File: src/rtl/serial_adder_stage.sv
// Bit-serial adder stage: adds two LSB-first operand streams through a carry register,
// echoes each sum bit and assembles the parallel WIDTH-bit result plus final carry-out.
module serial_adder_stage #(
    parameter int WIDTH = 8
) (
    input  logic             clk,
    input  logic             rst,
    input  logic             start,
    input  logic             bit_valid,
    input  logic             a_bit,
    input  logic             b_bit,
    output logic             sum_bit,
    output logic             sum_bit_valid,
    output logic [WIDTH-1:0] result,
    output logic             carry_out,
    output logic             busy,
    output logic             done
);

    localparam int CW = $clog2(WIDTH);
    localparam logic [CW-1:0] LAST = CW'(WIDTH - 1);

    typedef enum logic [1:0] {
        IDLE,
        SHIFT,
        DONE
    } state_t;

    state_t        state;
    state_t        next_state;
    logic          carry;
    logic [CW-1:0] count;
    logic          accept;
    logic          sum_now;
    logic          carry_now;

    always_comb begin
        accept    = (state == SHIFT) && bit_valid;
        sum_now   = a_bit ^ b_bit ^ carry;
        carry_now = (a_bit & b_bit) | (carry & (a_bit ^ b_bit));
    end

    always_comb begin
        next_state = state;
        case (state)
            IDLE:    if (start) next_state = SHIFT;
            SHIFT:   if (accept && (count == LAST)) next_state = DONE;
            DONE:    next_state = IDLE;
            default: next_state = IDLE;
        endcase
    end

    always_ff @(posedge clk) begin
        if (rst) state <= IDLE;
        else     state <= next_state;
    end

    // busy/done are flopped from the next state so they line up with the state register
    always_ff @(posedge clk) begin
        if (rst) begin
            carry         <= 1'b0;
            count         <= '0;
            result        <= '0;
            sum_bit       <= 1'b0;
            sum_bit_valid <= 1'b0;
            carry_out     <= 1'b0;
            busy          <= 1'b0;
            done          <= 1'b0;
        end else begin
            sum_bit_valid <= accept;
            busy          <= (next_state != IDLE);
            done          <= (next_state == DONE);
            if ((state == IDLE) && start) begin
                carry  <= 1'b0;
                count  <= '0;
                result <= '0;
            end else if (accept) begin
                carry   <= carry_now;
                count   <= count + 1'b1;
                result  <= {sum_now, result[WIDTH-1:1]};
                sum_bit <= sum_now;
                if (count == LAST) carry_out <= carry_now;
            end
        end
    end

endmodule

File: config.mk
export PLATFORM = asap7
export DESIGN_NAME = serial_adder_stage
export DESIGN_NICKNAME = d
export VERILOG_FILES = /design/src/rtl/serial_adder_stage.sv
export SDC_FILE = /design/constraint.sdc
export NUM_CORES = 1
export LEC_CHECK = 0
export ABC_AREA = 1
export BUFFER_PORTS_ARGS = -buffer_cell BUFx2_ASAP7_75t_R
export CORE_MARGIN = 0.75
export CORE_UTILIZATION = 40
export CORNER = TC
export DETAILED_ROUTE_END_ITERATION = 8
export HOLD_SLACK_MARGIN = 5.0
export PLACE_DENSITY = 0.64
export SLEW_MARGIN = 25
export SYNTH_ARGS = -nofsm -noshare
export SYNTH_HDL_FRONTEND = slang
export SYNTH_SLANG_ARGS = --single-unit
File: constraint.sdc
# times in ps, capacitances in fF
create_clock -name clk -period 160 [get_ports clk]
set_input_delay 32 -clock clk [delete_from_list [all_inputs] [get_ports clk]]
set_output_delay 32 -clock clk [all_outputs]
set_load 2 [all_outputs]
# Word-level counts from Yosys, hierarchy flattened
# Index checks and enable logic that the tools add are counted.
# word_totals
regBits,19
input_bits,6
out_inout_bits,13
elab_cells,30
# op_classes
addsub,1
eq_ne,3
mux,3
bitwise_logic,6
reduce_logical,8
# ops
op,n
two-way mux 2 bit,2
one-hot mux 2 bit (2 select lines),1
adder 3 x 1 -> 3 bit (second input constant),1
equality test 3 bit (second input constant),1
logical AND 1 bit,3
AND reduction 3 bit,1
AND 1 bit,2
equality test 2 x 1 -> 1 bit (second input constant),1
equality test 2 bit (second input constant),1
zero test 2 bit,1
AND reduction 2 bit,1
nonzero test 2 bit,1
OR reduction 2 bit,1
bitwise XOR 1 bit,2
NOT 1 bit,1
OR 1 bit,1

# Depth between registers and ports, before layout
# Gate-level depths: netlist (run 1).
# logic_depth
word_depth,6
mapped_depth,5

# Worst setup path before layout (run 1)
# Ideal clock, no wire load.
# synth_path
path_type,reg-to-reg
from,reg state[1]
to,reg result[0]
arrival_time_ps,164.4
required_time_ps,138.6
slack_ps,-25.8
path_stages_with_launch,5
path_cell_list,DFFHQNx1 NAND3x2 BUFx12f NOR2x1 AOI211x1
# synth_via
elab_chain_len,3
word_cells_on_any_way,5
classes_between,eq/ne: 1; reduce/logical: 4
# synth_rtl
element,line_no,rtl
"start, declared",29,state_t state;
"start signal, assigned",55,else state <= next_state;
zero test 2 bit,73,if ((state == IDLE) && start) begin
logical AND 1 bit,73,
OR reduction 2 bit (no line),--,
"end signal, assigned",80,"result <= {sum_now, result[WIDTH-1:1]};"
"end, declared",14,"output logic [WIDTH-1:0] result,"
# Parallel ways exist; a longest one is shown, timed or not.
# A chain may end at the register's enable or synchronous reset.

==> results of run 1 <==
-- stage by stage --
| stage | hold WS, ps | cell area, um^2 |
|---|---|---|
| after floorplan | 26.7 | 12.4 |
| after CTS | 9.51 | 18.6 |
| final | 9.41 | 19.6 |
| after detailed placement | 57.5 | 16.2 |
| after global routing | 8.31 | 19.6 |
| after global placement | 57.7 | 16.2 |
-- sequential cells by signal, summed over array words and instances, names as in the netlist --
name / flops
state: 2
sum_bit: 1
count: 3
carry: 1
carry_out: 1
busy: 1
result: 8
sum_bit_valid: 1
-- timing repair --
| action | CTS | global route |
|---|---|---|
| pin swaps | 3 | 1 |
| cloned | 2 | 0 |
| setup endpoints to repair | 29 | 31 |
| gates resized for setup | 23 | 4 |
| setup buffers | 17 | 9 |
-- area by class of cell --
cell class / count / area, um^2
sequential: 18 / 5.26
fill: 174 / 10.2
tap: 40 / 1.17
clock buffer: 4 / 0.335
inverter: 21 / 1.05
timing repair buffer: 62 / 6.04
multi-input combinational: 44 / 5.70
-- cell families (layout without fill, tap and decap cells) --
logic type / count (synthesis) / count (layout)
simple gates: 23 / 23
buf+inv: 24 / 87
compound gates: 19 / 19
fa+ha+maj: 1 / 1
flops: 18 / 18
xor+xnor: 1 / 1
-- Yosys cell counts --
library cell and number:
XNOR2x2 1, AOI21x1 5, BUFx12f 1, DFFHQNx1 18, NAND3x2 1, NOR3x1 2
OR3x1 1, INVx2 1, BUFx6f 2, AOI211x1 8, NAND2x1 4, OAI21x1 2
NOR2x1 13, AND3x1 1, NAND3x1 1, OA21x2 1, INVx4 1, INVx3 1
AO21x1 3, INVx1 18, FAx1 1
-- path summary, 6_finish.rpt --
kind              slack, ps                    end             startpoint
setup / recovery        -45                   done    state[1]$_SDFF_PP0_
hold / removal            9    state[1]$_SDFF_PP0_                    rst
setup reg to reg        -33     carry$_SDFFE_PP0P_    state[1]$_SDFF_PP0_
hold reg to reg          69  count[2]$_SDFFE_PP0P_  count[2]$_SDFFE_PP0P_
-- per-layer routing --
metal  vias up  part of all wire
M4          11             0.054
M2         488              0.40
M5           0             0.031
M3          29              0.51
M7           -                 0
M6           0                 0
M1         387                 -
-- worst register-to-register path, delay by kind of cell (launching register included) --
kind,cells,stage delay (ps)
flops,1,68
simple gates,2,39
compound gates,1,17
buf+inv,2,56
-- power by group --
part / switching, mW / leakage (nW) / internal, mW / total [mW]
logic: 0.0290 / 16.9 / 0.0322 / 0.0613
clock network: 0.0421 / 0.341 / 0.0308 / 0.0729
registers: 0.00293 / 4.05 / 0.138 / 0.141
==> results.cfg, run 1 <==
[placement]
post-place-cells = 158
estimated_wirelength_of_the_detail_placed_design_um = 149
post-place-ws_ps = -25.6
place.gp.congestion = 0.484
port-buffer-count = 18

[clock_tree]
clock_sinks = 18
clock_latency_ps = 45
cts_hold_buffers = 0
cts.clk_slew.worst_paths_ps = 32
cts_buffer_depth = 2
cts_tree = done
htree_num_levels = 1
clock-root-buffer = BUFx2
cts_buffers = 3

[cells_and_area]
final_cells = 189
post_route_cells_drive_above_1_share = 0.530
insertedDiodeCount = 0
commonest_non_fill_non_tap_cells_in_the_layout = 44 x BUFx3, 17 x DFFHQNx1, 15 x INVx1
layout.cells.most_common = BUFx3
finalCoreUtilization = 0.657
final_net_count = 157
area_delta_synth_final_pct = 60.4

[setup_path]
setup.worst_path.end_class = primary output
cells_traversed_along_the_worst_timing_path = BUFx6f > INVx4 > BUFx6f > BUFx6f
path_common_cell = BUFx6f
critPathSlowestCell = DFFHQNx2
setup.worst_path.class = reg -> out
timing.critical_path.depth = 4
worst_ep_arrival_time_ps = 173
r2r_cells = 5
start_kind = register
critical_path_buf_inv_count = 4
critPathMaxStageDelay_ps = 68
critical_path_peak_fanout = 2
critical_path.top_delay_family = flip-flops
worst_ep_required_time_ps = 128

[route]
drtAntennaViolNets = 0
drc_errors = 0
wl_m3_um = 115
wl_um = 224
first_pass_iters = 2
drt-m2-wl_um = 89
detail_route.vias_per_cell = 4.84
routedWlPerCell_um = 1.19
number_of_drc_markers_after_the_initial_detailed_route_iteration = 10
wl_m4_um = 12
routed-via-count = 915

[global_routing]
grt_pass1_vias = 925
grt_pass1_wl_um = 383
global_route.overflow_total = 0
grt.busiest_layer = M2
gr_m3_demand_resource = 0.125
groute.layer.m4.usage = 0.0195
grt.total_usage = 0.0602
globalRoutem2Util = 0.128
grt_start_max_net_pins = 11

[timing]
fin_ws_ps = -44.5
finalSetupViolCount = 30
period_utilization = 1.28
worst_clock_skew_ps = 3.59
final_hold_violations = 0
max_slew.worst_pin.slew_ps = 54.4
slew_headroom = 0.830
setup_tns_ps = -611
grt_setup_unrepaired = true
timing.final.max_slew_violations = 0
max_freq_ghz = 4.89
min_period_ps = 205

[synthesis]
synth_cell_types = 21
synth_seq_cells = 18
synth_xor_xnor_area_share = 0.0132
yosys.area_share.adder = 0.0167
synth_seq_area_share = 0.431
synthCells = 86
synth_warnings = 1
synth-simple-area-share = 0.200
synth_top_area_frac = 0.431
synth.net_count = 93
synthesis.area_um2 = 12.2
avgSynthCellArea_um2 = 0.142
synth_comb_area_leader = compound AO/OA/AOI/OAI gates
ys_top_cells_by_area = DFFHQNx1 43%, AOI211x1 11%, NOR2x1 9.3%
synth_largest_area_cell = DFFHQNx1
synth_compound_area_frac = 0.212

[floorplan]
die_height_um = 7.02
dieArea_um2 = 49.3
design.core.area_um2 = 29.7
num_rows = 20
io_pins = 19
start_util = 0.410
horiz_die_dim_um = 7.02

[job]
cap_violations = 0

[min_path]
hold_path_depth = 3
hold_path.class = in -> reg

[run_status]
violations = setup timing
outcome = finished, violations left

[power]
ratio_of_total_power_to_cell_area_mw_per_mm2 = 14100
p_total_uw = 276
power.static_leakage_nw = 21.3
max-vdd-ir-drop_mv = 7.84
Note: power is estimated with default switching activity, not from simulation.
==> run 2, diff against run 1 <==
Settings changed: ABC_AREA 1 to unset, CTS_BUF_LIST set to BUFx4_ASAP7_75t_R BUFx8_ASAP7_75t_R.
==> run 2 against run 1 <==
  * Critical path depth down 1
  * Register-to-register slack better by 14 ps
  * Area after synthesis down 1.4%
  * Maximum frequency up 9.6%
  * Critical path type unchanged
  * Clock power up 32%
  * Die area down 1.1%
  * Synthesized cell count down 3.5%
  * Highest routed layer unchanged
  * Sequential share of layout area up 2.9 points
  * The flow still finishes with violations (setup timing)
==> results.cfg, run 2 <==
[cells_and_area]
largest_registers = result (8), count (3), state (2)
flip_flop_count_of_the_largest_register_after_layout = 8
layout.cells.most_common = BUFx3
area_delta_synth_final_pct = 46.4
insertedDiodeCount = 0
post_route_cells_drive_above_1_share = 0.477
finalInstanceArea_um2 = 17.6
regMostFlops = result
finalCoreUtilization = 0.597
final_net_count = 136
commonest_non_fill_non_tap_cells_in_the_layout = 33 x BUFx3, 18 x DFFHQNx1, 17 x INVx1

[timing]
max_slew.worst_pin.slew_ps = 58.8
timing.final.max_slew_violations = 0
finalSetupViolCount = 29
min_period_ps = 187
slew_headroom = 0.816
period_utilization = 1.17
grt_setup_unrepaired = true
fin_ws_ps = -26.7
max_freq_ghz = 5.36
worst_clock_skew_ps = 2.42
final_hold_violations = 0

[route]
first_pass_iters = 2
detail_route.vias_per_cell = 5.07
wl_um = 210
routed-via-count = 852
drt-m2-wl_um = 82
wl_m4_um = 15
number_of_drc_markers_after_the_initial_detailed_route_iteration = 8
drtAntennaViolNets = 0
drc_errors = 0
routedWlPerCell_um = 1.25
wl_m3_um = 101

[synthesis]
synth_largest_area_cell = DFFHQNx1
synth_cell_types = 23
yosysMostFrequentCell = INVx1
synth_warnings = 1
synth.net_count = 90
synth_seq_cells = 18
ys_top_cells_by_area = DFFHQNx1 44%, AOI211x1 16%, AND3x1 8.7%
synth_top_area_frac = 0.437
synthesis.area_um2 = 12.0
avgSynthCellArea_um2 = 0.145
synthCells = 83
synth_seq_area_share = 0.437
ys.flop_type = DFFHQNx1
synthArstFlopShare = 0
post_synth_most_frequent_cells = 19 x INVx1, 18 x DFFHQNx1, 12 x AND3x1, 11 x AOI211x1, 3 x AO31x2

[clock_tree]
clock-root-buffer = BUFx4
cts_buffer_depth = 2
cts.clk_slew.worst_paths_ps = 20
clock_latency_ps = 51
clock_sinks = 18
htree_num_levels = 1
cts_tree = done
cts_buffers = 3

[global_routing]
grt.total_usage = 0.0590
gr_m3_demand_resource = 0.111
groute.layer.m4.usage = 0.0240
global_route.overflow_total = 0
grt.busiest_layer = M2
grt_start_max_net_pins = 13
grt_pass1_wl_um = 372
grt_pass1_vias = 877
globalRoutem2Util = 0.125

[setup_path]
start_kind = register
setup.worst_path.class = reg -> out
critical_path.top_delay_family = flip-flops
setup.worst_path.end_class = primary output
critPathSlowestCell = DFFHQNx1
critical_path_peak_fanout = 2
critPathMaxStageDelay_ps = 56
worst_ep_required_time_ps = 128
cells_traversed_along_the_worst_timing_path = BUFx3 > INVx2 > BUFx6f
critical_path_buf_inv_count = 3
worst_ep_arrival_time_ps = 155

[run_status]
violations = setup timing
outcome = finished, violations left

[floorplan]
die_height_um = 6.98
io_pins = 19
dieArea_um2 = 48.7
horiz_die_dim_um = 6.98
start_util = 0.408
design.core.area_um2 = 29.5
num_rows = 20

[placement]
estimated_wirelength_of_the_detail_placed_design_um = 147
place.gp.congestion = 0.461
port-buffer-count = 18
detailed_place.area_um2 = 15.0

[job]
cap_violations = 0

[power]
power.static_leakage_nw = 16.6
p_total_uw = 291
max-vdd-ir-drop_mv = 8.80
ratio_of_total_power_to_cell_area_mw_per_mm2 = 16600

[min_path]
hold_path.class = in -> reg
[run 2: cell families after synthesis]
group                      count (synthesis)  synth area share
DFF                                       18             0.437
and+or+nand+nor                           23             0.188
buffers and inverters                     24             0.113
adders and majority gates                  1            0.0170
AOI/OAI and AO/OA                         17             0.245
[run 2: report_power, final]
part	total (mW)	leakage [nW]	switching [mW]	internal, mW
Combinational	0.0537	12.0	0.0260	0.0277
Sequential	0.141	3.99	0.00261	0.139
Clock	0.0964	0.597	0.0416	0.0548
Total	0.291	16.6	0.0702	0.221
[run 2: path summary, 6_finish.rpt]
kind | slack, ps | depth (start not counted) | startpoint | endpoint
min | 13 | 3 | rst | carry_out$_SDFFE_PP0P_
max reg2reg | -19 | 5 | state[1]$_SDFF_PP0_ | count[2]$_SDFFE_PP0P_
max | -27 | 3 | state[1]$_SDFF_PP0_ | done
min reg2reg | 60 | 1 | carry_out$_SDFFE_PP0P_ | carry_out$_SDFFE_PP0P_
[run 2: worst register-to-register path, stage by stage, from the launching register on]
cell and delay [ps]:
DFFHQNx1 56, BUFx3 29, AND2x6 29, BUFx6f 23, AO31x2 20, AOI21x1 11
[run 2: area by class of cell]
type	instances	area [um^2]
Tap cell	40	1.17
Sequential cell	18	5.25
Timing Repair Buffer	43	3.91
Fill cell	157	11.9
Multi-Input combinational cell	43	5.85
Clock buffer	4	0.481
Inverter	20	0.933
[run 2: routing by layer]
metal | part of all wire | vias to the layer above
M6 | 0 | 0
M4 | 0.071 | 16
M1 | - | 368
M7 | 0 | -
M2 | 0.39 | 430
M3 | 0.48 | 38
M5 | 0.052 | 0
[run 2: timing repair]
item | 4_1_cts | 5_1_grt
endpoints found under the setup margin | 29 | 29
setup buffers | 10 | 4
pin swaps | 12 | 2
cloned | 2 | 0
endpoints found under the hold margin | 2 | 0
gates resized for setup | 18 | 1
hold buffers | 1 | 0
[run 2: metrics by stage]
stage / setup TNS (ps) / hold WS [ps] / instances / worst slack, ps
global placement: -171 / 54.7 / 147 / -13.7
floorplan: -189 / 27.7 / 83 / -15.0
finish: -290 / 13.3 / 168 / -26.7
global route: -451 / 15.2 / 168 / -31.6
detailed placement: -202 / 54.6 / 147 / -16.1
CTS: -296 / 13.4 / 164 / -27.6
==> run 3, diff against run 2 <==
Settings changed: GPL_ROUTABILITY_DRIVEN set to 0.
Clock period 160 ps to 170 ps, I/O delays scaled along.
==> run 3 against run 2 <==
  * The run still ends with setup timing unresolved
  * Clock power shrank 28%
  * First-iteration DRC count grew to 3.0 times the previous value
  * Total power fell by 14%
  * Via count increased by 1.9%
  * Routed wire length is 2.9% lower
  * Register-to-register slack hardly changed
  * Critical endpoint unchanged
  * Largest power group unchanged
==> results.cfg, run 3 (same netlist as run 2, synthesis figures left out) <==
[cells_and_area]
layout.cells.most_common = BUFx3
flip_flop_count_of_the_largest_register_after_layout = 8
multi_input_comb_area_um2 = 5.85
area_delta_synth_final_pct = 44.1
final_net_count = 135
final_cells = 166
sequential_cell_area_um2 = 5.25
post_route_cells_drive_above_1_share = 0.468
fillers = 149
commonest_non_fill_non_tap_cells_in_the_layout = 31 x BUFx3, 18 x DFFHQNx1, 17 x INVx1
largest_registers = result (8), count (3), state (2)
regMostFlops = result
insertedDiodeCount = 0

[timing]
max_slew.worst_pin.slew_ps = 49.6
period_utilization = 1.20
setup_tns_ps = -265
min_period_ps = 204
timing.final.max_slew_violations = 0
final_hold_violations = 0
grt_setup_unrepaired = true
max_freq_ghz = 4.89
worst_clock_skew_ps = 2.05
slew_headroom = 0.845
fin_ws_ps = -34.4
finalSetupViolCount = 23
hold_slack_ps = 14.4

[setup_path]
setup.worst_path.class = reg -> out
critPathSlowestCell = DFFHQNx1
timing.critical_path.depth = 4
timing.critical_path.to = done
critPathMaxStageDelay_ps = 56
cells_traversed_along_the_worst_timing_path = BUFx3 > BUFx6f > INVx2 > BUFx3
worst_ep_required_time_ps = 136
r2r_cells = 6
critical_path_peak_fanout = 2
setup.worst_path.end_class = primary output
path_common_cell = BUFx3
critical_path_buf_inv_count = 4
regToRegSetupSlack_ps = -20
critical_path.top_delay_family = buffers and inverters
timing.critical_path.from = state[1]$_SDFF_PP0_
worst_ep_arrival_time_ps = 170
start_kind = register
reg_to_reg_critical_path_startpoint = state[1]$_SDFF_PP0_
regToRegEndpoint = result[0]$_SDFFE_PP0P_

[clock_tree]
cts_buffer_depth = 2
clock_latency_ps = 50
clock-root-buffer = BUFx4
cts_tree = done
cts_buffers = 3
htree_num_levels = 1
clock_sinks = 18
cts.clk_slew.worst_paths_ps = 20

[route]
detail_route.vias_per_cell = 5.23
first_pass_iters = 2
drc_errors = 0
drtAntennaViolNets = 0
wl_m3_um = 98
wl_um = 204
routedWlPerCell_um = 1.23
number_of_drc_markers_after_the_initial_detailed_route_iteration = 24
drt-m2-wl_um = 83
wl_m4_um = 11
routed-via-count = 868

[placement]
post-place-cells = 146
estimated_wirelength_of_the_detail_placed_design_um = 143
port-buffer-count = 18
post-place-ws_ps = -4.67

[global_routing]
grt_pass1_wl_um = 355
grt_start_max_net_pins = 17
global_route.overflow_total = 0
grt.total_usage = 0.0559
grt_pass1_vias = 869

[run_status]
outcome = finished, violations left
violations = setup timing

[floorplan]
horiz_die_dim_um = 6.98
dieArea_um2 = 48.7
design.core.area_um2 = 29.5
io_pins = 19
num_rows = 20
die_height_um = 6.98
start_util = 0.408

[power]
power.static_leakage_nw = 16.6
ratio_of_total_power_to_cell_area_mw_per_mm2 = 14400
seqPwrFrac = 0.533
p_total_uw = 250
combinationalPowerShare = 0.187
p_int_uw = 186
switching_power_uw = 63.8
max-vdd-ir-drop_mv = 7.58
power.share.switching = 0.255
power.share.clock = 0.280

[job]
cap_violations = 0

[min_path]
hold_path.class = in -> reg
[run 3: cell count changes in the layout (fill, tap and decap cells not counted), sizes merged]
cell,before,now
BUF,47,45
[run 3: final cells by class]
class                           count  share of cell area
Inverter                           20              0.0539
Clock buffer                        3              0.0177
Timing Repair Buffer               42               0.220
Sequential cell                    18               0.303
Multi-Input combinational cell     43               0.338
Tap cell                           40              0.0674
[run 3: timing repair]
item                                   CTS  global route
pin swaps                                9             3
gates resized for setup                 16             3
setup buffers                           11             3
hold buffers                             1             0
setup endpoints to repair               20            26
cloned                                   1             1
endpoints found under the hold margin    2             0
[run 3: through the flow]
stage	cell area, um^2	utilization
finish	17.3	0.588
global route	17.3	0.588
CTS	16.8	0.569
detailed placement	15.0	0.509
global placement	15.0	0.509
floorplan	12.2	-
[run 3: how the worst min path moves through the flow]
stage	to	slack (ps)	start	cells after the start
2_1_floorplan	carry_out$_SDFFE_PP0P_	30	rst	1
3_3_place_gp	carry_out$_SDFFE_PP0P_	56	rst	2
3_5_place_dp	carry_out$_SDFFE_PP0P_	56	rst	2
4_1_cts	carry_out$_SDFFE_PP0P_	15	rst	3
5_1_grt	sum_bit$_SDFFE_PP0P_	15	rst	3
6_report	sum_bit$_SDFFE_PP0P_	14	rst	3
[run 3: layer usage]
layer  part of all wire  track usage  up-vias
M1                    -            -      365
M4                0.054       0.0154       16
M2                 0.41        0.122      454
M5                0.049       0.0301        0
M6                    0            0        0
M3                 0.48        0.106       33
M7                    0            0        -
[run 3: power by group through the flow]
stage	clock network [mW]	logic [mW]	registers [mW]
global route	0.0738	0.0494	0.133
detailed placement	0	0.0382	0.139
finish	0.0698	0.0467	0.133
floorplan	0	0.0279	0.139
global placement	0	0.0380	0.139
CTS	0.0705	0.0450	0.133
[run 3: worst register-to-register path, stage delays in order (launching register included)]
cell and delay, ps:
DFFHQNx1 56, BUFx3 25, BUFx3 18, BUFx6f 16, AO31x2 25, BUFx6f 24
AOI211x1 15
